This design was run with modified .lib files in place of the original ASAP7 PDK's. Gate delays, capacitances and power were changed (see the excerpt below), so these are not the results of the original ASAP7. The PDK's .lef, .gds and wire RC files are unchanged.

==> src/rtl/prog_session_ctrl.sv <==
// Programming session controller: holds the CPU in reset while a
// UART programmer owns the shared memory write port.
module prog_session_ctrl #(
    parameter int unsigned HALT_CYCLES    = 16,
    parameter int unsigned IDLE_TIMEOUT   = 50_000_000,
    parameter int unsigned RELEASE_CYCLES = 16,
    parameter int unsigned MAX_WORDS      = 4096
) (
    input  logic        clk_i,
    input  logic        reset_ni,
    input  logic        prog_req_i,
    input  logic        prog_we_i,
    input  logic [31:0] prog_addr_i,
    input  logic [31:0] prog_data_i,
    input  logic        cpu_we_i,
    input  logic [31:0] cpu_addr_i,
    input  logic [31:0] cpu_data_i,
    output logic        mem_we_o,
    output logic [31:0] mem_addr_o,
    output logic [31:0] mem_data_o,
    output logic        prog_enable_o,
    output logic        prog_rst_no,
    output logic        cpu_rst_no,
    output logic        busy_o,
    output logic        done_o,
    output logic [15:0] word_count_o
);

    localparam logic [31:0] HALT_LAST = 32'(HALT_CYCLES - 1);
    localparam logic [31:0] IDLE_LAST = 32'(IDLE_TIMEOUT - 1);
    localparam logic [31:0] REL_LAST  = 32'(RELEASE_CYCLES - 1);
    localparam logic [31:0] MAX_W     = 32'(MAX_WORDS);

    typedef enum logic [1:0] {IDLE, HALT, PROGRAM, RELEASE} state_t;
    typedef enum logic [1:0] {SEL_NONE, SEL_CPU, SEL_PROG} sel_t;

    state_t      state;
    state_t      state_d;
    sel_t        sel;
    logic [31:0] cnt;
    logic        armed;
    logic        abort;
    logic        at_max;
    logic        wr_ok;

    assign at_max = 32'(word_count_o) >= MAX_W;
    assign wr_ok  = prog_we_i && !at_max;

    // Next-state selection from the registered state and inputs.
    always_comb begin
        state_d = state;
        unique case (state)
            IDLE: begin
                if (prog_req_i && armed) state_d = HALT;
            end
            HALT: begin
                if (cnt == HALT_LAST)
                    state_d = (abort || !prog_req_i) ? RELEASE : PROGRAM;
            end
            PROGRAM: begin
                if (!prog_req_i || at_max)
                    state_d = RELEASE;
                else if (word_count_o != 16'd0 && cnt == IDLE_LAST)
                    state_d = RELEASE;
            end
            RELEASE: begin
                if (cnt == REL_LAST) state_d = IDLE;
            end
        endcase
    end

    // State, counters and registered outputs decoded from the next state.
    always_ff @(posedge clk_i or negedge reset_ni) begin
        if (!reset_ni) begin
            state         <= IDLE;
            sel           <= SEL_NONE;
            cnt           <= '0;
            armed         <= 1'b1;
            abort         <= 1'b0;
            done_o        <= 1'b0;
            word_count_o  <= '0;
            cpu_rst_no    <= 1'b0;
            prog_rst_no   <= 1'b0;
            prog_enable_o <= 1'b0;
            busy_o        <= 1'b0;
        end else begin
            state  <= state_d;
            done_o <= (state == RELEASE) && (state_d == IDLE);
            unique case (state)
                IDLE: begin
                    cnt <= '0;
                    if (!prog_req_i) armed <= 1'b1;
                    if (state_d == HALT) begin
                        word_count_o <= '0;
                        abort        <= 1'b0;
                    end
                end
                HALT: begin
                    cnt <= (state_d != HALT) ? '0 : cnt + 32'd1;
                    if (!prog_req_i) abort <= 1'b1;
                end
                PROGRAM: begin
                    if (state_d != PROGRAM || prog_we_i)
                        cnt <= '0;
                    else if (cnt != IDLE_LAST)
                        cnt <= cnt + 32'd1;
                    if (wr_ok && word_count_o != 16'hFFFF)
                        word_count_o <= word_count_o + 16'd1;
                end
                RELEASE: begin
                    cnt <= (state_d != RELEASE) ? '0 : cnt + 32'd1;
                    if (state_d == IDLE) armed <= 1'b0;
                end
            endcase
            unique case (state_d)
                IDLE: begin
                    sel <= SEL_CPU;
                    {cpu_rst_no, prog_rst_no, prog_enable_o, busy_o} <= 4'b1100;
                end
                HALT: begin
                    sel <= SEL_NONE;
                    {cpu_rst_no, prog_rst_no, prog_enable_o, busy_o} <= 4'b0001;
                end
                PROGRAM: begin
                    sel <= SEL_PROG;
                    {cpu_rst_no, prog_rst_no, prog_enable_o, busy_o} <= 4'b0111;
                end
                RELEASE: begin
                    sel <= SEL_NONE;
                    {cpu_rst_no, prog_rst_no, prog_enable_o, busy_o} <= 4'b0101;
                end
            endcase
        end
    end

    // Memory port mux steered only by the registered owner select.
    always_comb begin
        mem_we_o   = 1'b0;
        mem_addr_o = '0;
        mem_data_o = '0;
        case (sel)
            SEL_CPU: begin
                mem_we_o   = cpu_we_i;
                mem_addr_o = cpu_addr_i;
                mem_data_o = cpu_data_i;
            end
            SEL_PROG: begin
                mem_we_o   = wr_ok;
                mem_addr_o = prog_addr_i;
                mem_data_o = prog_data_i;
            end
            default: ;
        endcase
    end

endmodule
==> config.mk <==
export PLATFORM = asap7
export DESIGN_NAME = prog_session_ctrl
export DESIGN_NICKNAME = d
export VERILOG_FILES = /design/src/rtl/prog_session_ctrl.sv
export SDC_FILE = /design/constraint.sdc
export NUM_CORES = 1
export LEC_CHECK = 0
export BC_NLDM_LIB_FILES = /design/modified/asap7sc7p5t_AO_RVT_FF_nldm_211120.lib /design/modified/asap7sc7p5t_INVBUF_RVT_FF_nldm_220122.lib /design/modified/asap7sc7p5t_OA_RVT_FF_nldm_211120.lib /design/modified/asap7sc7p5t_SIMPLE_RVT_FF_nldm_211120.lib /design/modified/asap7sc7p5t_SEQ_RVT_FF_nldm_220123.lib
export BUFFER_PORTS_ARGS = -buffer_cell BUFx2_ASAP7_75t_R
export CAP_MARGIN = 5
export CORE_UTILIZATION = 43
export CORNER = BC
export DETAILED_ROUTE_END_ITERATION = 12
export PLACE_DENSITY = 0.79
export SYNTH_ARGS = -nofsm -noshare
export SYNTH_HDL_FRONTEND = slang
export SYNTH_SLANG_ARGS = --single-unit
==> constraint.sdc <==
# times in ps, capacitances in fF
create_clock -name clk_i -period 525 [get_ports clk_i]
set_clock_uncertainty 15 [all_clocks]
set_input_delay 26.25 -clock clk_i [delete_from_list [all_inputs] [get_ports clk_i]]
set_output_delay 26.25 -clock clk_i [all_outputs]
set_load 2 [all_outputs]
==> asap7_excerpts/config.mk <==
# Some lines of asap7/config.mk
# A value set with ?= is a default, which the design's own settings replace.
export DONT_USE_CELLS          = *x1p*_ASAP7* *xp*_ASAP7*
export DONT_USE_CELLS          += SDF* ICG*
export PLACE_DENSITY ?= 0.60
export MIN_ROUTING_LAYER       ?= M2
export MIN_CLK_ROUTING_LAYER   ?= M4
export MAX_ROUTING_LAYER       ?= M7
==> asap7_excerpts/tech.lef <==
# Some lines of asap7/lef/asap7_tech_1x_201209.lef
LAYER M1
  TYPE ROUTING ;
  DIRECTION VERTICAL ;
  PITCH 0.036 ;
  WIDTH 0.018 ;
END M1
LAYER M2
  TYPE ROUTING ;
  DIRECTION HORIZONTAL ;
  WIDTH 0.018 ;
  PITCH 0.045 0.036 ;
END M2
LAYER M3
  TYPE ROUTING ;
  DIRECTION VERTICAL ;
  PITCH 0.036 ;
  WIDTH 0.018 ;
END M3
LAYER M4
  TYPE ROUTING ;
  DIRECTION HORIZONTAL ;
  PITCH 0.048 ;
  WIDTH 0.024 ;
END M4
LAYER M5
  TYPE ROUTING ;
  DIRECTION VERTICAL ;
  PITCH 0.048 ;
  WIDTH 0.024 ;
END M5
LAYER M6
  TYPE ROUTING ;
  DIRECTION HORIZONTAL ;
  PITCH 0.064 ;
  WIDTH 0.032 ;
END M6
LAYER M7
  TYPE ROUTING ;
  DIRECTION VERTICAL ;
  PITCH 0.064 ;
  WIDTH 0.032 ;
  TYPE ROUTING ;
  DIRECTION VERTICAL ;
END M7
# Some lines of asap7/lef/asap7sc7p5t_28_R_1x_220121a.lef
SITE asap7sc7p5t
  CLASS CORE ;
  SIZE 0.054 BY 0.270 ;
END asap7sc7p5t
==> asap7_excerpts/setRC.tcl <==
# Some lines of asap7/setRC.tcl
# Resistance in kohm and capacitance in fF, per um of wire. Final timing uses extracted values instead.
set_layer_rc -layer M2 -resistance 4.62311E-02 -capacitance 1.84542E-01
set_layer_rc -layer M3 -resistance 3.63251E-02 -capacitance 1.53955E-01
set_layer_rc -layer M4 -resistance 2.03083E-02 -capacitance 1.89434E-01
set_layer_rc -layer M5 -resistance 1.93005E-02 -capacitance 1.71593E-01
set_layer_rc -layer M6 -resistance 1.18619E-02 -capacitance 1.76146E-01
set_layer_rc -layer M7 -resistance 1.25311E-02 -capacitance 1.47030E-01
set_wire_rc -signal -resistance 3.23151E-02 -capacitance 1.73323E-01
set_wire_rc -clock -resistance 5.13971E-02 -capacitance 1.44549E-01
==> asap7_excerpts/modified/cells.lib <==
/* modified .lib: these are not the original PDK's values */
/* Excerpt of the modified library that the flow read. Cells: for some kinds of gate, the type with
   the most total area after synthesis of run 1. Some cells of the worst setup path after synthesis
   of run 1 are included. Some of that path's arcs have their delay table, with only the index
   points near the path's slews and loads. Further tables are examples, with their first few index
   points only. Units and nominal conditions, the same in each file, are given once. Other cells,
   attributes and tables are omitted. */
/* /design/modified/asap7sc7p5t_AO_RVT_FF_nldm_211120.lib (modified) */
library (asap7sc7p5t_AO_RVT_FF_nldm_211120) {
  delay_model : table_lookup;
  capacitive_load_unit (1,ff);
  leakage_power_unit : "1pW";
  time_unit : "1ps";
  voltage_unit : "1V";
  nom_voltage : 0.77;
  lu_table_template (delay_template_7x7_x1) {
    variable_1 : input_net_transition;
    variable_2 : total_output_net_capacitance;
  }
  power_lut_template (power_template_7x7_x1) {
    variable_1 : input_transition_time;
    variable_2 : total_output_net_capacitance;
  }
  cell (AO22x1_ASAP7_75t_R) {
    area : 0.13122;
    leakage_power () {
      value : 41.689;
    }
    pin (Y) {
      direction : output;
      function : "(A1 * A2) + (B1 * B2)";
      timing () {
        related_pin : "A1";
        timing_sense : positive_unate;
        timing_type : combinational;
        cell_rise (delay_template_7x7_x1) {
          index_1 ("5, 10");
          index_2 ("0.72, 1.44, 2.88");
          values ( \
            "26.3668, 30.583, 37.8584", \
            "28.0006, 32.2113, 39.4865" \
          );
        }
      }
      internal_power () {
        related_pin : "B2";
        when : "(!A1 * !A2 * B1)";
        rise_power (power_template_7x7_x1) {
          index_1 ("5, 10, 20");
          index_2 ("0.72, 1.44");
          values ( \
            "0.073313, 0.0763106", \
            "0.0708254, 0.0736484", \
            "0.0686218, 0.0705096" \
          );
        }
      }
    }
    pin (A1) {
      direction : input;
      capacitance : 0.406819;
      rise_capacitance : 0.406819;
      fall_capacitance : 0.406589;
    }
    pin (A2) {
      direction : input;
      capacitance : 0.442071;
      rise_capacitance : 0.436644;
      fall_capacitance : 0.442071;
    }
    pin (B1) {
      direction : input;
      capacitance : 0.430696;
      rise_capacitance : 0.430696;
      fall_capacitance : 0.425608;
    }
    pin (B2) {
      direction : input;
      capacitance : 0.456806;
      rise_capacitance : 0.456806;
      fall_capacitance : 0.456241;
    }
  }
}
/* /design/modified/asap7sc7p5t_INVBUF_RVT_FF_nldm_220122.lib (modified) */
library (asap7sc7p5t_INVBUF_RVT_FF_nldm_211120) {
  lu_table_template (delay_template_7x7_x1) {
    variable_1 : input_net_transition;
    variable_2 : total_output_net_capacitance;
  }
  cell (BUFx2_ASAP7_75t_R) {
    area : 0.0729;
    leakage_power () {
      value : 53.9267;
    }
    pin (Y) {
      direction : output;
      function : "A";
      timing () {
        related_pin : "A";
        timing_sense : positive_unate;
        timing_type : combinational;
        cell_rise (delay_template_7x7_x1) {
          index_1 ("5, 10, 20");
          index_2 ("1.44, 2.88");
          values ( \
            "25.7943, 30.4431", \
            "28.8937, 33.5306", \
            "34.3865, 38.9944" \
          );
        }
      }
    }
    pin (A) {
      direction : input;
      capacitance : 0.709762;
      rise_capacitance : 0.709762;
      fall_capacitance : 0.709348;
    }
  }
  cell (INVx1_ASAP7_75t_R) {
    area : 0.04374;
    leakage_power () {
      value : 17.6127;
    }
    pin (Y) {
      direction : output;
      function : "!A";
      timing () {
        related_pin : "A";
        timing_sense : negative_unate;
        timing_type : combinational;
        cell_rise (delay_template_7x7_x1) {
          index_1 ("5, 10, 20");
          index_2 ("0.72, 1.44");
          values ( \
            "8.44282, 11.6531", \
            "10.8454, 14.3868", \
            "14.2456, 18.9495" \
          );
        }
      }
    }
    pin (A) {
      direction : input;
      capacitance : 0.765762;
      rise_capacitance : 0.765719;
      fall_capacitance : 0.765762;
    }
  }
}
/* /design/modified/asap7sc7p5t_OA_RVT_FF_nldm_211120.lib (modified) */
library (asap7sc7p5t_OA_RVT_FF_nldm_211120) {
  lu_table_template (delay_template_7x7_x1) {
    variable_1 : input_net_transition;
    variable_2 : total_output_net_capacitance;
  }
  cell (OAI21x1_ASAP7_75t_R) {
    area : 0.11664;
    leakage_power () {
      value : 54.029;
    }
    pin (Y) {
      direction : output;
      function : "(!A1 * !A2) + (!B)";
      timing () {
        related_pin : "A1";
        timing_sense : negative_unate;
        timing_type : combinational;
        cell_rise (delay_template_7x7_x1) {
          index_1 ("5, 10");
          index_2 ("0.72, 1.44, 2.88");
          values ( \
            "12.0461, 15.0733, 20.9303", \
            "14.4246, 17.4043, 23.2792" \
          );
        }
      }
    }
    pin (A1) {
      direction : input;
      capacitance : 1.07811;
      rise_capacitance : 1.07811;
      fall_capacitance : 1.06568;
    }
    pin (A2) {
      direction : input;
      capacitance : 0.93866;
      rise_capacitance : 0.937521;
      fall_capacitance : 0.93866;
    }
    pin (B) {
      direction : input;
      capacitance : 1.19963;
      rise_capacitance : 1.19909;
      fall_capacitance : 1.19963;
    }
  }
}
/* /design/modified/asap7sc7p5t_SIMPLE_RVT_FF_nldm_211120.lib (modified) */
library (asap7sc7p5t_SIMPLE_RVT_FF_nldm_250407) {
  lu_table_template (delay_template_7x7) {
    variable_1 : input_net_transition;
    variable_2 : total_output_net_capacitance;
  }
  power_lut_template (power_template_7x7) {
    variable_1 : input_transition_time;
    variable_2 : total_output_net_capacitance;
  }
  cell (AND2x4_ASAP7_75t_R) {
    area : 0.1458;
    pin (Y) {
      direction : output;
      function : "(A * B)";
      timing () {
        related_pin : "B";
        timing_sense : positive_unate;
        timing_type : combinational;
        cell_rise (delay_template_7x7) {
          index_1 ("5, 10, 20, 40");
          index_2 ("2.88, 5.76");
          values ( \
            "27.9579, 32.9249", \
            "30.8575, 35.8168", \
            "35.9882, 40.9767", \
            "42.6568, 47.715" \
          );
        }
      }
    }
    pin (A) {
      direction : input;
      capacitance : 1.26368;
      rise_capacitance : 1.26368;
      fall_capacitance : 1.23836;
    }
    pin (B) {
      direction : input;
      capacitance : 1.21778;
      rise_capacitance : 1.21561;
      fall_capacitance : 1.21778;
    }
  }
  cell (AND3x1_ASAP7_75t_R) {
    area : 0.08748;
    cell_leakage_power : 23.2136;
    leakage_power () {
      value : 23.2136;
    }
    pin (Y) {
      direction : output;
      function : "(A * B * C)";
      internal_power () {
        related_pin : "C";
        rise_power (power_template_7x7) {
          index_1 ("5, 10, 20");
          index_2 ("0.72, 1.44");
          values ( \
            "0.242624, 0.249213", \
            "0.235469, 0.241987", \
            "0.228832, 0.233096" \
          );
        }
      }
    }
    pin (A) {
      direction : input;
      capacitance : 0.731721;
      rise_capacitance : 0.730713;
      fall_capacitance : 0.731721;
    }
    pin (B) {
      direction : input;
      capacitance : 0.685941;
      rise_capacitance : 0.685941;
      fall_capacitance : 0.673429;
    }
    pin (C) {
      direction : input;
      capacitance : 0.722867;
      rise_capacitance : 0.722867;
      fall_capacitance : 0.709495;
    }
  }
  cell (NAND2x1_ASAP7_75t_R) {
    area : 0.08748;
    cell_leakage_power : 53.3066;
    leakage_power () {
      value : 53.3066;
    }
    pin (Y) {
      direction : output;
      function : "(!A) + (!B)";
      timing () {
        related_pin : "A";
        timing_sense : negative_unate;
        timing_type : combinational;
        cell_rise (delay_template_7x7) {
          index_1 ("5, 10");
          index_2 ("0.72, 1.44, 2.88");
          values ( \
            "10.9345, 13.7577, 19.2455", \
            "13.2455, 16.0856, 21.6108" \
          );
        }
      }
    }
    pin (A) {
      direction : input;
      capacitance : 1.39188;
      rise_capacitance : 1.39188;
      fall_capacitance : 1.34845;
    }
    pin (B) {
      direction : input;
      capacitance : 1.39391;
      rise_capacitance : 1.39183;
      fall_capacitance : 1.39391;
    }
  }
  cell (NOR2x1_ASAP7_75t_R) {
    area : 0.08748;
    cell_leakage_power : 27.065;
    leakage_power () {
      value : 27.065;
    }
    pin (Y) {
      direction : output;
      function : "(!A * !B)";
      timing () {
        related_pin : "A";
        timing_sense : negative_unate;
        timing_type : combinational;
        cell_rise (delay_template_7x7) {
          index_1 ("5, 10");
          index_2 ("0.72, 1.44");
          values ( \
            "11.0517, 14.1287", \
            "13.0369, 16.2121" \
          );
        }
      }
    }
    pin (A) {
      direction : input;
      capacitance : 1.08944;
      rise_capacitance : 1.05275;
      fall_capacitance : 1.08944;
    }
    pin (B) {
      direction : input;
      capacitance : 1.10419;
      rise_capacitance : 1.10419;
      fall_capacitance : 1.10223;
    }
  }
  cell (OR3x1_ASAP7_75t_R) {
    area : 0.08748;
    cell_leakage_power : 39.3156;
    leakage_power () {
      value : 39.3156;
    }
    pin (Y) {
      direction : output;
      function : "(A) + (B) + (C)";
    }
    pin (A) {
      direction : input;
      capacitance : 0.640621;
      rise_capacitance : 0.640621;
      fall_capacitance : 0.639418;
    }
    pin (B) {
      direction : input;
      capacitance : 0.600923;
      rise_capacitance : 0.589431;
      fall_capacitance : 0.600923;
    }
    pin (C) {
      direction : input;
      capacitance : 0.633343;
      rise_capacitance : 0.6205;
      fall_capacitance : 0.633343;
    }
  }
  cell (OR4x1_ASAP7_75t_R) {
    area : 0.10206;
    pin (Y) {
      direction : output;
      function : "(A) + (B) + (C) + (D)";
      timing () {
        related_pin : "C";
        timing_sense : positive_unate;
        timing_type : combinational;
        cell_fall (delay_template_7x7) {
          index_1 ("40, 80");
          index_2 ("1.44, 2.88, 5.76");
          values ( \
            "61.1891, 69.8687, 84.4456", \
            "69.7844, 78.7452, 93.6226" \
          );
        }
      }
    }
    pin (A) {
      direction : input;
      capacitance : 0.643791;
      rise_capacitance : 0.643791;
      fall_capacitance : 0.642272;
    }
    pin (B) {
      direction : input;
      capacitance : 0.601372;
      rise_capacitance : 0.590101;
      fall_capacitance : 0.601372;
    }
    pin (C) {
      direction : input;
      capacitance : 0.600087;
      rise_capacitance : 0.587673;
      fall_capacitance : 0.600087;
    }
    pin (D) {
      direction : input;
      capacitance : 0.617834;
      rise_capacitance : 0.604337;
      fall_capacitance : 0.617834;
    }
  }
  cell (OR5x2_ASAP7_75t_R) {
    area : 0.13122;
    pin (Y) {
      direction : output;
      function : "(A) + (B) + (C) + (D) + (E)";
      timing () {
        related_pin : "D";
        timing_sense : positive_unate;
        timing_type : combinational;
        cell_fall (delay_template_7x7) {
          index_1 ("40, 80, 160");
          index_2 ("2.88, 5.76, 11.52");
          values ( \
            "86.2085, 96.626, 113.455", \
            "94.3774, 105.039, 122.067", \
            "107.61, 118.54, 135.998" \
          );
        }
      }
    }
    pin (A) {
      direction : input;
      capacitance : 0.555918;
      rise_capacitance : 0.555918;
      fall_capacitance : 0.554447;
    }
    pin (B) {
      direction : input;
      capacitance : 0.512092;
      rise_capacitance : 0.500952;
      fall_capacitance : 0.512092;
    }
    pin (C) {
      direction : input;
      capacitance : 0.510143;
      rise_capacitance : 0.498326;
      fall_capacitance : 0.510143;
    }
    pin (D) {
      direction : input;
      capacitance : 0.510021;
      rise_capacitance : 0.497471;
      fall_capacitance : 0.510021;
    }
    pin (E) {
      direction : input;
      capacitance : 0.551155;
      rise_capacitance : 0.537883;
      fall_capacitance : 0.551155;
    }
  }
  cell (TIEHIx1_ASAP7_75t_R) {
    area : 0.04374;
    cell_leakage_power : 0.648635;
    leakage_power () {
      value : 0.648635;
    }
    pin (H) {
      direction : output;
      function : "1";
    }
  }
  cell (XOR2x2_ASAP7_75t_R) {
    area : 0.16038;
    cell_leakage_power : 86.746;
    leakage_power () {
      value : 86.746;
    }
    pin (Y) {
      direction : output;
      function : "(A * !B) + (!A * B)";
      timing () {
        related_pin : "B";
        timing_sense : non_unate;
        timing_type : combinational;
        cell_rise (delay_template_7x7) {
          index_1 ("20, 40, 80, 160");
          index_2 ("1.44, 2.88, 5.76");
          values ( \
            "53.0188, 57.9246, 66.2861", \
            "61.3007, 66.1845, 74.5352", \
            "73.3734, 78.2638, 86.6304", \
            "91.2238, 96.1236, 104.508" \
          );
        }
      }
    }
    pin (A) {
      direction : input;
      capacitance : 1.15516;
      rise_capacitance : 1.06571;
      fall_capacitance : 1.15516;
    }
    pin (B) {
      direction : input;
      capacitance : 1.25482;
      rise_capacitance : 1.25482;
      fall_capacitance : 1.24723;
    }
  }
}
/* /design/modified/asap7sc7p5t_SEQ_RVT_FF_nldm_220123.lib (modified) */
library (asap7sc7p5t_SEQ_RVT_FF_nldm_220123) {
  lu_table_template (delay_template_7x7) {
    variable_1 : input_net_transition;
    variable_2 : total_output_net_capacitance;
  }
  power_lut_template (passive_power_template_7x1) {
    variable_1 : input_transition_time;
  }
  cell (DFFASRHQNx1_ASAP7_75t_R) {
    area : 0.37908;
    leakage_power () {
      value : 106.776;
    }
    pin (QN) {
      direction : output;
      function : "IQN";
      timing () {
        related_pin : "CLK";
        timing_sense : non_unate;
        timing_type : rising_edge;
        cell_fall (delay_template_7x7) {
          index_1 ("5, 10");
          index_2 ("2.88, 5.76, 11.52");
          values ( \
            "57.5106, 69.3596, 88.4686", \
            "59.4022, 71.2476, 90.3559" \
          );
        }
      }
    }
    pin (CLK) {
      direction : input;
      capacitance : 0.608814;
      rise_capacitance : 0.608814;
      fall_capacitance : 0.608579;
      internal_power () {
        when : "(!D * !RESETN * !SETN * !QN)";
        rise_power (passive_power_template_7x1) {
          index_1 ("5, 10");
          values ( \
            "0.217425, 0.214279" \
          );
        }
      }
    }
    pin (D) {
      direction : input;
      capacitance : 0.754349;
      rise_capacitance : 0.754349;
      fall_capacitance : 0.750818;
    }
    pin (RESETN) {
      direction : input;
      capacitance : 0.97152;
      rise_capacitance : 0.97152;
      fall_capacitance : 0.968367;
    }
    pin (SETN) {
      direction : input;
      capacitance : 1.409;
      rise_capacitance : 1.40615;
      fall_capacitance : 1.409;
    }
    ff (IQN,IQNN) {
      clear : "!SETN";
      clocked_on : "CLK";
      next_state : "!D";
      preset : "!RESETN";
    }
  }
}
Results with the modified .lib:
The excerpt's cells in the synthesized netlist of run 1
{"lib_cell": "DFFASRHQNx1", "count": 57, "area_um2": 21.608}
{"lib_cell": "AO22x1", "count": 64, "area_um2": 8.398}
{"lib_cell": "AND3x1", "count": 33, "area_um2": 2.887}
{"lib_cell": "XOR2x2", "count": 10, "area_um2": 1.604}
{"lib_cell": "NAND2x1", "count": 18, "area_um2": 1.575}
{"lib_cell": "BUFx2", "count": 21, "area_um2": 1.531}
{"lib_cell": "OR3x1", "count": 17, "area_um2": 1.487}
{"lib_cell": "INVx1", "count": 32, "area_um2": 1.400}
{"lib_cell": "OAI21x1", "count": 9, "area_um2": 1.050}
{"lib_cell": "OR4x1", "count": 10, "area_um2": 1.021}
{"lib_cell": "NOR2x1", "count": 11, "area_um2": 0.962}
{"lib_cell": "AND2x4", "count": 1, "area_um2": 0.146}
{"lib_cell": "OR5x2", "count": 1, "area_um2": 0.131}
{"lib_cell": "TIEHIx1", "count": 1, "area_um2": 0.044}
{"lib_cell": "types not in the excerpt (14)", "count": 82, "area_um2": 8.398}
{"lib_cell": "all cells", "count": 367, "area_um2": 52.240}

Slew, load and delay along the worst setup path after synthesis of run 1
No wires, ideal clock.
{"block": "synth_path_start", "path_kind": "reg2reg", "launch_clk_at_ps": 0.0}
{"lib_cell": "DFFASRHQNx1", "arc": "CLK -> QN", "edges": "rise -> fall", "in_slew_ps": 0.0, "fanout": 6, "load_cap_fF": 4.66, "arc_delay_ps": 62.9, "t_out_ps": 62.9}
{"lib_cell": "OR5x1", "arc": "A -> Y", "edges": "fall -> fall", "in_slew_ps": 43.4, "fanout": 5, "load_cap_fF": 3.84, "arc_delay_ps": 82.2, "t_out_ps": 145.2}
{"lib_cell": "OR5x2", "arc": "D -> Y", "edges": "fall -> fall", "in_slew_ps": 50.1, "fanout": 6, "load_cap_fF": 4.55, "arc_delay_ps": 94.4, "t_out_ps": 239.5}
{"lib_cell": "OR4x1", "arc": "C -> Y", "edges": "fall -> fall", "in_slew_ps": 41.3, "fanout": 4, "load_cap_fF": 3.24, "arc_delay_ps": 72.0, "t_out_ps": 311.5}
{"lib_cell": "OR5x1", "arc": "E -> Y", "edges": "fall -> fall", "in_slew_ps": 41.9, "fanout": 5, "load_cap_fF": 4.19, "arc_delay_ps": 88.4, "t_out_ps": 399.9}
{"lib_cell": "OR5x1", "arc": "E -> Y", "edges": "fall -> fall", "in_slew_ps": 53.1, "fanout": 3, "load_cap_fF": 2.82, "arc_delay_ps": 82.6, "t_out_ps": 482.4}
{"lib_cell": "XOR2x2", "arc": "B -> Y", "edges": "fall -> rise", "in_slew_ps": 41.3, "fanout": 1, "load_cap_fF": 1.22, "arc_delay_ps": 60.9, "t_out_ps": 543.4}
{"lib_cell": "AND2x4", "arc": "B -> Y", "edges": "rise -> rise", "in_slew_ps": 16.5, "fanout": 1, "load_cap_fF": 0.75, "arc_delay_ps": 30.5, "t_out_ps": 573.9}
{"block": "synth_capture", "t_arrival_ps": 573.9, "required_ps": 491.4, "setup_slack_ps": -82.5}

Results with the modified .lib:
==> impl_metrics.json, run 1 <==
{
  "clkTransAtPathRegs_ps": 34,
  "via_count": 4961,
  "finalWorstSetupSlack_ps": -17.38,
  "synth_common_cells": "AO22x1, DFFASRHQNx1, AND3x1",
  "nets": 794,
  "ys_seq_area_share_pct": 41.36,
  "slew_violations": 0,
  "drc": 0,
  "htreeDepth": 3,
  "finalCritPeriodShare_pct": 103.3,
  "wl_m3_um": 674,
  "grt_pass1_vias": 4621,
  "drt.antenna.violating_nets": 0,
  "cts_buffer_depth": 2,
  "worstRegToRegCells": 7,
  "netlist_area_um2": 52.24,
  "violations": "setup timing",
  "hold_path.class": "primary input to flop",
  "synth_top_area_share_pct": 41.36,
  "ir_worst_vdd_mv": 2.501,
  "fin_setup_tns_ps": -19.02,
  "cts_tree": "built",
  "first_iter_violations": 97,
  "rrSetupSlack_ps": -17,
  "grt_max_degree": 66,
  "drive_gt1_share_pct": 48.20,
  "hold_ws_ps": 17.64,
  "stdcell_count": 746,
  "synthArstFlopShare_pct": 100.0,
  "p_leak_nw": 24.17,
  "dpl.hpwl_mm": 1.225,
  "hold_end": "word_count_o[12]$_DFFE_PN0P_",
  "start_util_pct": 44.13,
  "yosys_register_bits": 57,
  "antenna_cells": 0,
  "drv_cap": 0,
  "die-height_um": 13.02,
  "yosysUniqueCellTypes": 28,
  "worst-path-max-fanout": 4,
  "rsz0062_at_grt": "true",
  "required_ps": 597,
  "yosysMostFrequentCell": "AO22x1",
  "routabilityCongestion": 0.5837,
  "placed_area_um2": 73.44,
  "r2r_start": "cnt[2]$_DFFE_PN0P_",
  "end_kind": "flop",
  "r2r-end": "cnt[30]$_DFFE_PN0P_",
  "place_inst": 722,
  "cts.sinks": 57,
  "final_util_pct": 64.48,
  "dieArea_um2": 169.6,
  "nFillCells": 605,
  "clock_latency_ps": 104,
  "wl_m2_um": 480,
  "powerDensity_nw_per_um2": 6232,
  "root_buffer": "BUFx4",
  "chipWidth_um": 13.02,
  "synth_area_per_cell_um2": 0.1423,
  "synth_top_area_cell": "DFFASRHQNx1",
  "worstSetupPathType": "flop to flop",
  "synthTopCellsByArea": "DFFASRHQNx1, AO22x1, AND3x1",
  "ys.flop_type": "DFFASRHQNx1",
  "syn2layout_area_growth_pct": 46.13,
  "io_buffers": 218,
  "hold_viol_final": 0,
  "start_kind": "flop",
  "period_minus_slack_ps": 542.4,
  "rows": 40,
  "avgViaCountPerCell": 6.650,
  "numCtsBuffers": 9,
  "wl_m4_um": 234,
  "hold_path_depth": 5,
  "wire_per_inst_um": 1.997,
  "finalInstanceArea_um2": 76.34,
  "hp-start": "prog_we_i",
  "wirelength_mm": 1.490,
  "core_um2": 118.4,
  "drt_first_pass_iters": 3,
  "maxSlewHeadroom_pct": 26.74,
  "status": "finished, violations left",
  "ys_warn_count": 1,
  "cp.arrival_ps": 614,
  "grt_pass1_wl_mm": 2.230,
  "finalSetupViolCount": 2,
  "max_freq_mhz": 1844,
  "track_usage_pct": 10.15,
  "grt.overflow.total": 0,
  "worst_pin_slew_ps": 234.4,
  "io_pins": 219,
  "postSynthCellCount": 367
}
repair_timing:
item | CTS | global route
endpoints found under the setup margin | 2 | 21
gates cloned | 0 | 0
hold buffers | 7 | 0
pin swaps | 0 | 0
setup buffers | 0 | 1
hold endpoints to repair | 42 | 0
power breakdown:
part	switching (mW)	internal, mW	leakage [nW]
sequential	0.0258	0.0906	3.33
combinational	0.129	0.0923	19.7
clock	0.0727	0.0650	1.11
total	0.228	0.248	24.2
logic make-up after synthesis:
kind of cell / synth area share (%)
buffers and inverters: 5.610
AO/OA/AOI/OAI: 22.63
XOR/XNOR: 4.912
AND/OR/NAND/NOR: 25.40
other: 0.08373
flip-flops: 41.36
flip-flops by register name, indices dropped and copies added (netlist names):
| register | flops |
|---|---|
| cnt | 32 |
| done_o | 1 |
| prog_rst_no | 1 |
| busy_o | 1 |
| prog_enable_o | 1 |
| cpu_rst_no | 1 |
| state | 2 |
| armed | 1 |
| abort | 1 |
| word_count_o | 16 |
worst max path at each step:
stage                             startpoint             endpoint  slack (ps)  cells past startpoint
after floorplan           cnt[0]$_DFFE_PN0P_  cnt[30]$_DFFE_PN0P_         -75                      7
after global placement    cnt[2]$_DFFE_PN0P_  cnt[30]$_DFFE_PN0P_          -4                      7
after detailed placement  cnt[2]$_DFFE_PN0P_  cnt[30]$_DFFE_PN0P_          -9                      7
after CTS                 cnt[2]$_DFFE_PN0P_  cnt[30]$_DFFE_PN0P_         -19                      7
after global routing      cnt[2]$_DFFE_PN0P_  cnt[30]$_DFFE_PN0P_         -28                      7
final                     cnt[2]$_DFFE_PN0P_  cnt[30]$_DFFE_PN0P_         -17                      7
layout make-up:
type	instances	area [µm²]	share of cell area (%)
Clock buffer	14	1.968	2.578
Clock inverter	2	0.1750	0.2292
Inverter	32	1.400	1.833
Multi-Input combinational cell	256	27.72	36.31
Sequential cell	57	21.61	28.30
Tap cell	80	2.333	3.056
Tie cell	57	2.493	3.266
Timing Repair Buffer	248	18.65	24.43
critical path, cell delays in order, from the launching register on:
cell and delay, ps:
DFFASRHQNx1 67, OR5x1 71, OR5x2 78, OR4x1 58
OR5x1 67, OR5x1 76, XOR2x2 60, AND2x4 31
placed cells by master, fill, tap and decap left out, types with 5 or more instances in the layout:
master,n
BUFx2,223
AO22x1,64
DFFASRHQNx1,57
TIEHIx1,57
AND3x1,33
INVx1,32
BUFx3,22
NAND2x1,18
AND2x2,17
OR3x1,17
AO21x1,16
OR2x2,13
OR4x1,10
NOR2x1,10
XOR2x2,10
AND4x1,9
OAI21x1,9
BUFx4,9
XNOR2x2,6
OR5x1,5
OA21x2,5
through the flow:
| stage | total power, mW | setup WS [ps] |
|---|---|---|
| 6_report | 0.4758 | -17.38 |
| 4_1_cts | 0.4756 | -18.54 |
| 3_3_place_gp | 0.3343 | -4.261 |
| 2_1_floorplan | 0.2598 | -75.33 |
| 3_5_place_dp | 0.3381 | -8.544 |
| 5_1_grt | 0.4954 | -27.74 |
layer usage:
metal	up-vias	track usage, %	share of wire (%)
M7	-	0	0
M6	0	0	0
M5	0	3.584	6.8
M4	122	3.900	16
M3	412	20.15	45
M2	2561	22.29	32
M1	1866	-	-
(Power assumes the default switching activity.)
==> run 2, diff against run 1 <==
--- a/config.mk
+++ b/config.mk
@@ -11,7 +11,7 @@
 export CORE_UTILIZATION = 43
 export CORNER = BC
 export DETAILED_ROUTE_END_ITERATION = 12
-export PLACE_DENSITY = 0.79
+export PLACE_DENSITY = 0.81
 export SYNTH_ARGS = -nofsm -noshare
 export SYNTH_HDL_FRONTEND = slang
 export SYNTH_SLANG_ARGS = --single-unit
Results with the modified .lib:
==> run 2 against run 1 <==
Compared with the run above: the run still ends with setup timing unresolved; sequential cell count did not move; setup slack improved by 6.3 ps; final cell count fell by 0.54%; global-route usage rose by 0.18 points; critical path depth did not move; die area did not move.
==> impl_metrics.json, run 2 (same netlist as run 1, synthesis figures left out) <==
{
  "rsz0062_at_grt": "true",
  "htreeDepth": 3,
  "nets": 790,
  "drive_gt1_share_pct": 47.73,
  "routabilityCongestion": 0.5615,
  "slew_violations": 0,
  "chipWidth_um": 13.02,
  "drt.antenna.violating_nets": 0,
  "avgViaCountPerCell": 6.613,
  "place_inst": 718,
  "drc": 0,
  "die-height_um": 13.02,
  "root_buffer": "BUFx4",
  "cp_cell_sequence": "OR5x1 -> OR5x2 -> OR4x1 -> OR5x1 -> OR5x1 -> XOR2x2 -> AND2x4",
  "io_buffers": 218,
  "largest-register": "cnt",
  "hold_viol_final": 0,
  "status": "finished, violations left",
  "cp.arrival_ps": 605,
  "antenna_cells": 0,
  "first_iter_violations": 83,
  "io_pins": 219,
  "period_minus_slack_ps": 536.1,
  "powerDensity_nw_per_um2": 6040,
  "max_freq_mhz": 1865,
  "wl_m3_um": 680,
  "ir_worst_vdd_mv": 2.201,
  "finalWorstSetupSlack_ps": -11.08,
  "rrSetupSlack_ps": -11,
  "required_ps": 594,
  "grt.overflow.total": 0,
  "violations": "setup timing",
  "numCtsBuffers": 9,
  "clkTransAtPathRegs_ps": 34,
  "clock_latency_ps": 103,
  "syn2layout_area_growth_pct": 44.82,
  "core_um2": 118.4,
  "final_cell_mix": "BUFx2, AO22x1, DFFASRHQNx1, TIEHIx1, AND3x1",
  "maxSlewHeadroom_pct": 26.12,
  "grt_pass1_vias": 4537,
  "via_count": 4907,
  "track_usage_pct": 10.33,
  "cts_tree": "built",
  "grt_max_degree": 66,
  "cts_buffer_depth": 2,
  "dieArea_um2": 169.6,
  "wl_m4_um": 250,
  "hold_path_depth": 5,
  "largest_reg_flops": 32,
  "fin_setup_tns_ps": -11.08,
  "crit_family": "simple AND/OR/NAND/NOR gates",
  "layout_commonest_cell": "BUFx2",
  "largest_registers": "cnt x32, word_count_o x16, state x2",
  "start_kind": "flop",
  "worst-path-max-fanout": 3,
  "cpMostUsedCell": "OR5x1",
  "wire_per_inst_um": 2.042,
  "worstRegToRegCells": 7,
  "cpMaxStageDelayCell": "OR5x2",
  "start_util_pct": 44.13,
  "p_leak_nw": 23.58,
  "rows": 40,
  "cts.sinks": 57,
  "worst_pin_slew_ps": 236.4,
  "finalSetupViolCount": 1,
  "drt_first_pass_iters": 4,
  "worstSetupPathType": "flop to flop",
  "grt_pass1_wl_mm": 2.238,
  "stdcell_count": 742,
  "hold_path.class": "primary input to flop",
  "wirelength_mm": 1.515,
  "wl_m2_um": 473,
  "hold_ws_ps": 16.55,
  "cp.depth": 7,
  "drv_cap": 0,
  "finalInstanceArea_um2": 75.66,
  "placed_area_um2": 72.97,
  "finalCritPeriodShare_pct": 102.1,
  "dpl.hpwl_mm": 1.240,
  "end_kind": "flop",
  "crit_buf_inv": 0,
  "cpPeakStageDelay_ps": 79,
  "power.total_uw": 456.9
}
run 2: per-stage QoR:
step,setup WS [ps],util [%]
after floorplan,-75.33,-
after global placement,2.114,61.64
after detailed placement,-7.971,61.64
after CTS,-9.218,63.78
after global routing,-19.14,63.90
final,-11.08,63.90
run 2: cell type report:
cell class / instances / area (µm²)
inverters: 32 / 1.400
clock buffers: 15 / 1.823
multi-input cells: 256 / 27.75
tie cells: 57 / 2.493
well taps: 80 / 2.333
flip-flops and latches: 57 / 21.61
repair buffers: 244 / 18.18
fillers: 651 / 42.73
clock inverters: 1 / 0.07290
run 2: report_power, final:
part           total [mW]  internal, mW  switching (mW)  leakage, nW
logic               0.218        0.0896           0.129         19.3
clock network       0.124        0.0551          0.0685        0.930
registers           0.115        0.0906          0.0243         3.33
total               0.457         0.235           0.222         23.6
run 2: path summary, 6_finish.rpt:
kind                                               from                           end
setup / recovery                     cnt[0]$_DFFE_PN0P_           cnt[30]$_DFFE_PN0P_
hold / removal                                prog_we_i  word_count_o[12]$_DFFE_PN0P_
setup reg to reg                     cnt[0]$_DFFE_PN0P_           cnt[30]$_DFFE_PN0P_
hold reg to reg            word_count_o[12]$_DFFE_PN0P_  word_count_o[12]$_DFFE_PN0P_
max in group asynchronous                      reset_ni           cnt[27]$_DFFE_PN0P_
min in group asynchronous                      reset_ni             armed$_DFFE_PN1P_
run 2: tightest hold or removal path, stage by stage:
cell and delay [ps]:
BUFx2 31, NAND2x1 19, OR3x1 35, OR4x1 32, OAI21x1 11
run 2: layer usage:
metal | up-vias | share of wire, % | track usage (%)
M3 | 427 | 45 | 20.19
M7 | - | 0 | 0
M5 | 0 | 7.3 | 3.683
M2 | 2497 | 31 | 22.38
M4 | 125 | 17 | 4.666
M6 | 0 | 0 | 0
M1 | 1858 | - | -
run 2: repair_timing:
action	in CTS	in global routing
endpoints found under the hold margin	45	0
endpoints found under the setup margin	7	5
hold buffers	7	0
pin swaps	0	3
setup buffers	0	1
==> run 3, diff against run 2 <==
--- a/config.mk
+++ b/config.mk
@@ -5,10 +5,13 @@
 export SDC_FILE = /design/constraint.sdc
 export NUM_CORES = 1
 export LEC_CHECK = 0
+export ABC_AREA = 1
 export BC_NLDM_LIB_FILES = /design/modified/asap7sc7p5t_AO_RVT_FF_nldm_211120.lib /design/modified/asap7sc7p5t_INVBUF_RVT_FF_nldm_220122.lib /design/modified/asap7sc7p5t_OA_RVT_FF_nldm_211120.lib /design/modified/asap7sc7p5t_SIMPLE_RVT_FF_nldm_211120.lib /design/modified/asap7sc7p5t_SEQ_RVT_FF_nldm_220123.lib
 export BUFFER_PORTS_ARGS = -buffer_cell BUFx2_ASAP7_75t_R
 export CAP_MARGIN = 5
-export CORE_UTILIZATION = 43
+export CELL_PAD_IN_SITES_DETAIL_PLACEMENT = 1
+export CELL_PAD_IN_SITES_GLOBAL_PLACEMENT = 2
+export CORE_UTILIZATION = 27
 export CORNER = BC
 export DETAILED_ROUTE_END_ITERATION = 12
 export PLACE_DENSITY = 0.81
Results with the modified .lib:
==> run 3 against run 2 <==
Compared with the run above: the flow now finishes without violations; critical path type unchanged; sequential power fell by 34%; core utilization fell by 26 points; global-route usage fell by 2.9 points; power fell by 50%; critical endpoint is now cnt[12]$_DFFE_PN0P_; largest power group is now the clock network; clock power barely moved.
==> impl_metrics.json, run 3 <==
{
  "finalSetupViolCount": 0,
  "cts_tree": "built",
  "grt_max_degree": 48,
  "cpMostUsedCell": "NAND3x1",
  "drc": 0,
  "track_usage_pct": 7.402,
  "via_count": 5593,
  "wire_per_inst_um": 2.104,
  "first_iter_violations": 101,
  "cp.arrival_ps": 580,
  "io_buffers": 218,
  "io_pins": 219,
  "max_freq_mhz": 1967,
  "rsz0062_at_grt": "true",
  "crit_buf_inv": 2,
  "wl_m4_um": 204,
  "synth_area_per_cell_um2": 0.1308,
  "drv_cap": 0,
  "maxSlewHeadroom_pct": 49.24,
  "root_buffer": "BUFx4",
  "rows": 56,
  "finalCritPeriodShare_pct": 96.84,
  "antenna_cells": 0,
  "fin_setup_tns_ps": 0,
  "worst-path-max-fanout": 5,
  "numCtsBuffers": 9,
  "hold_viol_final": 0,
  "required_ps": 597,
  "worstSetupPathType": "flop to flop",
  "placed_area_um2": 85.15,
  "grt_pass1_wl_mm": 2.867,
  "avgViaCountPerCell": 6.228,
  "die-height_um": 17.44,
  "cp_cell_sequence": "NOR2x1 -> INVx1 -> NOR2x1 -> NAND3x1 -> NOR2x2 -> NAND3x1 -> NAND3x1 -> OAI21x1 -> NAND3x1 -> OAI21x1 -> BUFx3 -> AND2x2",
  "largest_registers": "cnt x32, word_count_o x16, state x2",
  "hold_path.class": "primary input to async pin",
  "slew_violations": 0,
  "p_leak_nw": 31.63,
  "dpl.hpwl_mm": 1.536,
  "routabilityCongestion": 0.5550,
  "nets": 914,
  "end_kind": "flop",
  "drt_first_pass_iters": 3,
  "synth_top_area_cell": "DFFASRHQNx1",
  "ys.flop_type": "DFFASRHQNx1",
  "wl_m2_um": 766,
  "power.total_uw": 226.3,
  "synth_common_cells": "INVx1, AO22x1, NAND2x1",
  "ys_warn_count": 1,
  "dieArea_um2": 304.2,
  "synthTopCellsByArea": "DFFASRHQNx1, AO22x1, NAND2x1",
  "synthArstFlopShare_pct": 100.0,
  "dr.max_layer_used": "M5",
  "drt.antenna.violating_nets": 0,
  "synth_top_area_share_pct": 33.57,
  "clkTransAtPathRegs_ps": 34,
  "powerDensity_nw_per_um2": 2570,
  "clock_latency_ps": 106,
  "chipWidth_um": 17.44,
  "yosysMostFrequentCell": "INVx1",
  "cpPeakStageDelay_ps": 72,
  "crit_family": "simple AND/OR/NAND/NOR gates",
  "largest_reg_flops": 32,
  "cpMaxStageDelayCell": "DFFASRHQNx1",
  "yosys_register_bits": 57,
  "htreeDepth": 3,
  "cp-startpoint": "cnt[14]$_DFFE_PN0P_",
  "wirelength_mm": 1.889,
  "largest-register": "cnt",
  "final_cell_mix": "BUFx2, INVx1, NAND2x1, AO22x1",
  "ys_seq_area_share_pct": 33.57,
  "core_um2": 232.7,
  "ir_worst_vdd_mv": 0.8346,
  "drive_gt1_share_pct": 40.71,
  "postSynthCellCount": 492,
  "start_kind": "flop",
  "wl_m3_um": 817,
  "start_util_pct": 27.66,
  "cts_buffer_depth": 2,
  "grt.overflow.total": 0,
  "syn2layout_area_growth_pct": 36.78,
  "worst_pin_slew_ps": 162.4,
  "netlist_area_um2": 64.37,
  "period_minus_slack_ps": 508.4,
  "cts.sinks": 57,
  "r2r_start": "cnt[14]$_DFFE_PN0P_",
  "status": "completed",
  "layout_commonest_cell": "BUFx2",
  "yosysUniqueCellTypes": 38,
  "grt_pass1_vias": 5357,
  "finalInstanceArea_um2": 88.05
}
==> run 3: repair_timing <==
action	CTS	global route
hold endpoints to repair	28	0
endpoints found under the setup margin	0	12
setup buffers	0	3
gates resized for setup	0	2
hold buffers	9	0
==> run 3: final timing paths <==
check | end | slack (ps) | depth (start not counted)
worst max register to register | cnt[12]$_DFFE_PN0P_ | 17 | 12
max in group asynchronous | armed$_DFFE_PN1P_ | 375 | 5
min in group clk_i | cnt[7]$_DFFE_PN0P_ | 27 | 6
worst min register to register | abort$_DFFE_PN0P_ | 37 | 1
worst max-delay path | cnt[12]$_DFFE_PN0P_ | 17 | 12
worst min-delay path | cnt[17]$_DFFE_PN0P_ | 25 | 5
==> run 3: cells by family after synthesis <==
family	Yosys count	share of synthesized area, %
buf+inv	100	8.947
simple gates	206	33.20
flops	57	33.57
compound gates	125	23.47
other cells	1	0.06795
xor+xnor	3	0.7475
==> run 3: final cells by class <==
cell class	instances	area (µm²)
clock buffer	12	1.458
tie	57	2.493
timing repair inverter	1	0.08748
fill	1524	144.6
tap	112	3.266
sequential	57	21.61
timing repair buffer	243	18.14
inverter	78	3.616
clock inverter	4	0.2916
multi-input combinational	334	37.09
==> run 3: metrics by stage <==
step / utilization, % / hold slack (ps) / instances / setup slack [ps]
after floorplan: - / -20.47 / 548 / 32.33
after global placement: 36.59 / 36.05 / 869 / 36.49
after detailed placement: 36.59 / 36.21 / 869 / 29.67
after CTS: 37.63 / 21.61 / 894 / 23.71
after global routing: 37.84 / 23.07 / 898 / -1.992
final: 37.84 / 25.09 / 898 / 16.60
==> run 3: worst min-delay path, cell delays in order <==
cell	delay [ps]
BUFx2	20
BUFx2	26
BUFx2	27
BUFx3	29
BUFx6f	50
==> run 3: per-layer routing <==
layer | global-route usage [%] | up-vias
M6 | 0 | 0
M2 | 17.15 | 3000
M4 | 2.611 | 97
M1 | - | 2162
M3 | 13.63 | 334
M7 | 0 | -
M5 | 3.089 | 0
==> run 3: power breakdown <==
part	switching (mW)	internal [mW]
Clock	0.0751	0.0492
Combinational	0.0140	0.0115
Sequential	0	0.0764
Total	0.0890	0.137
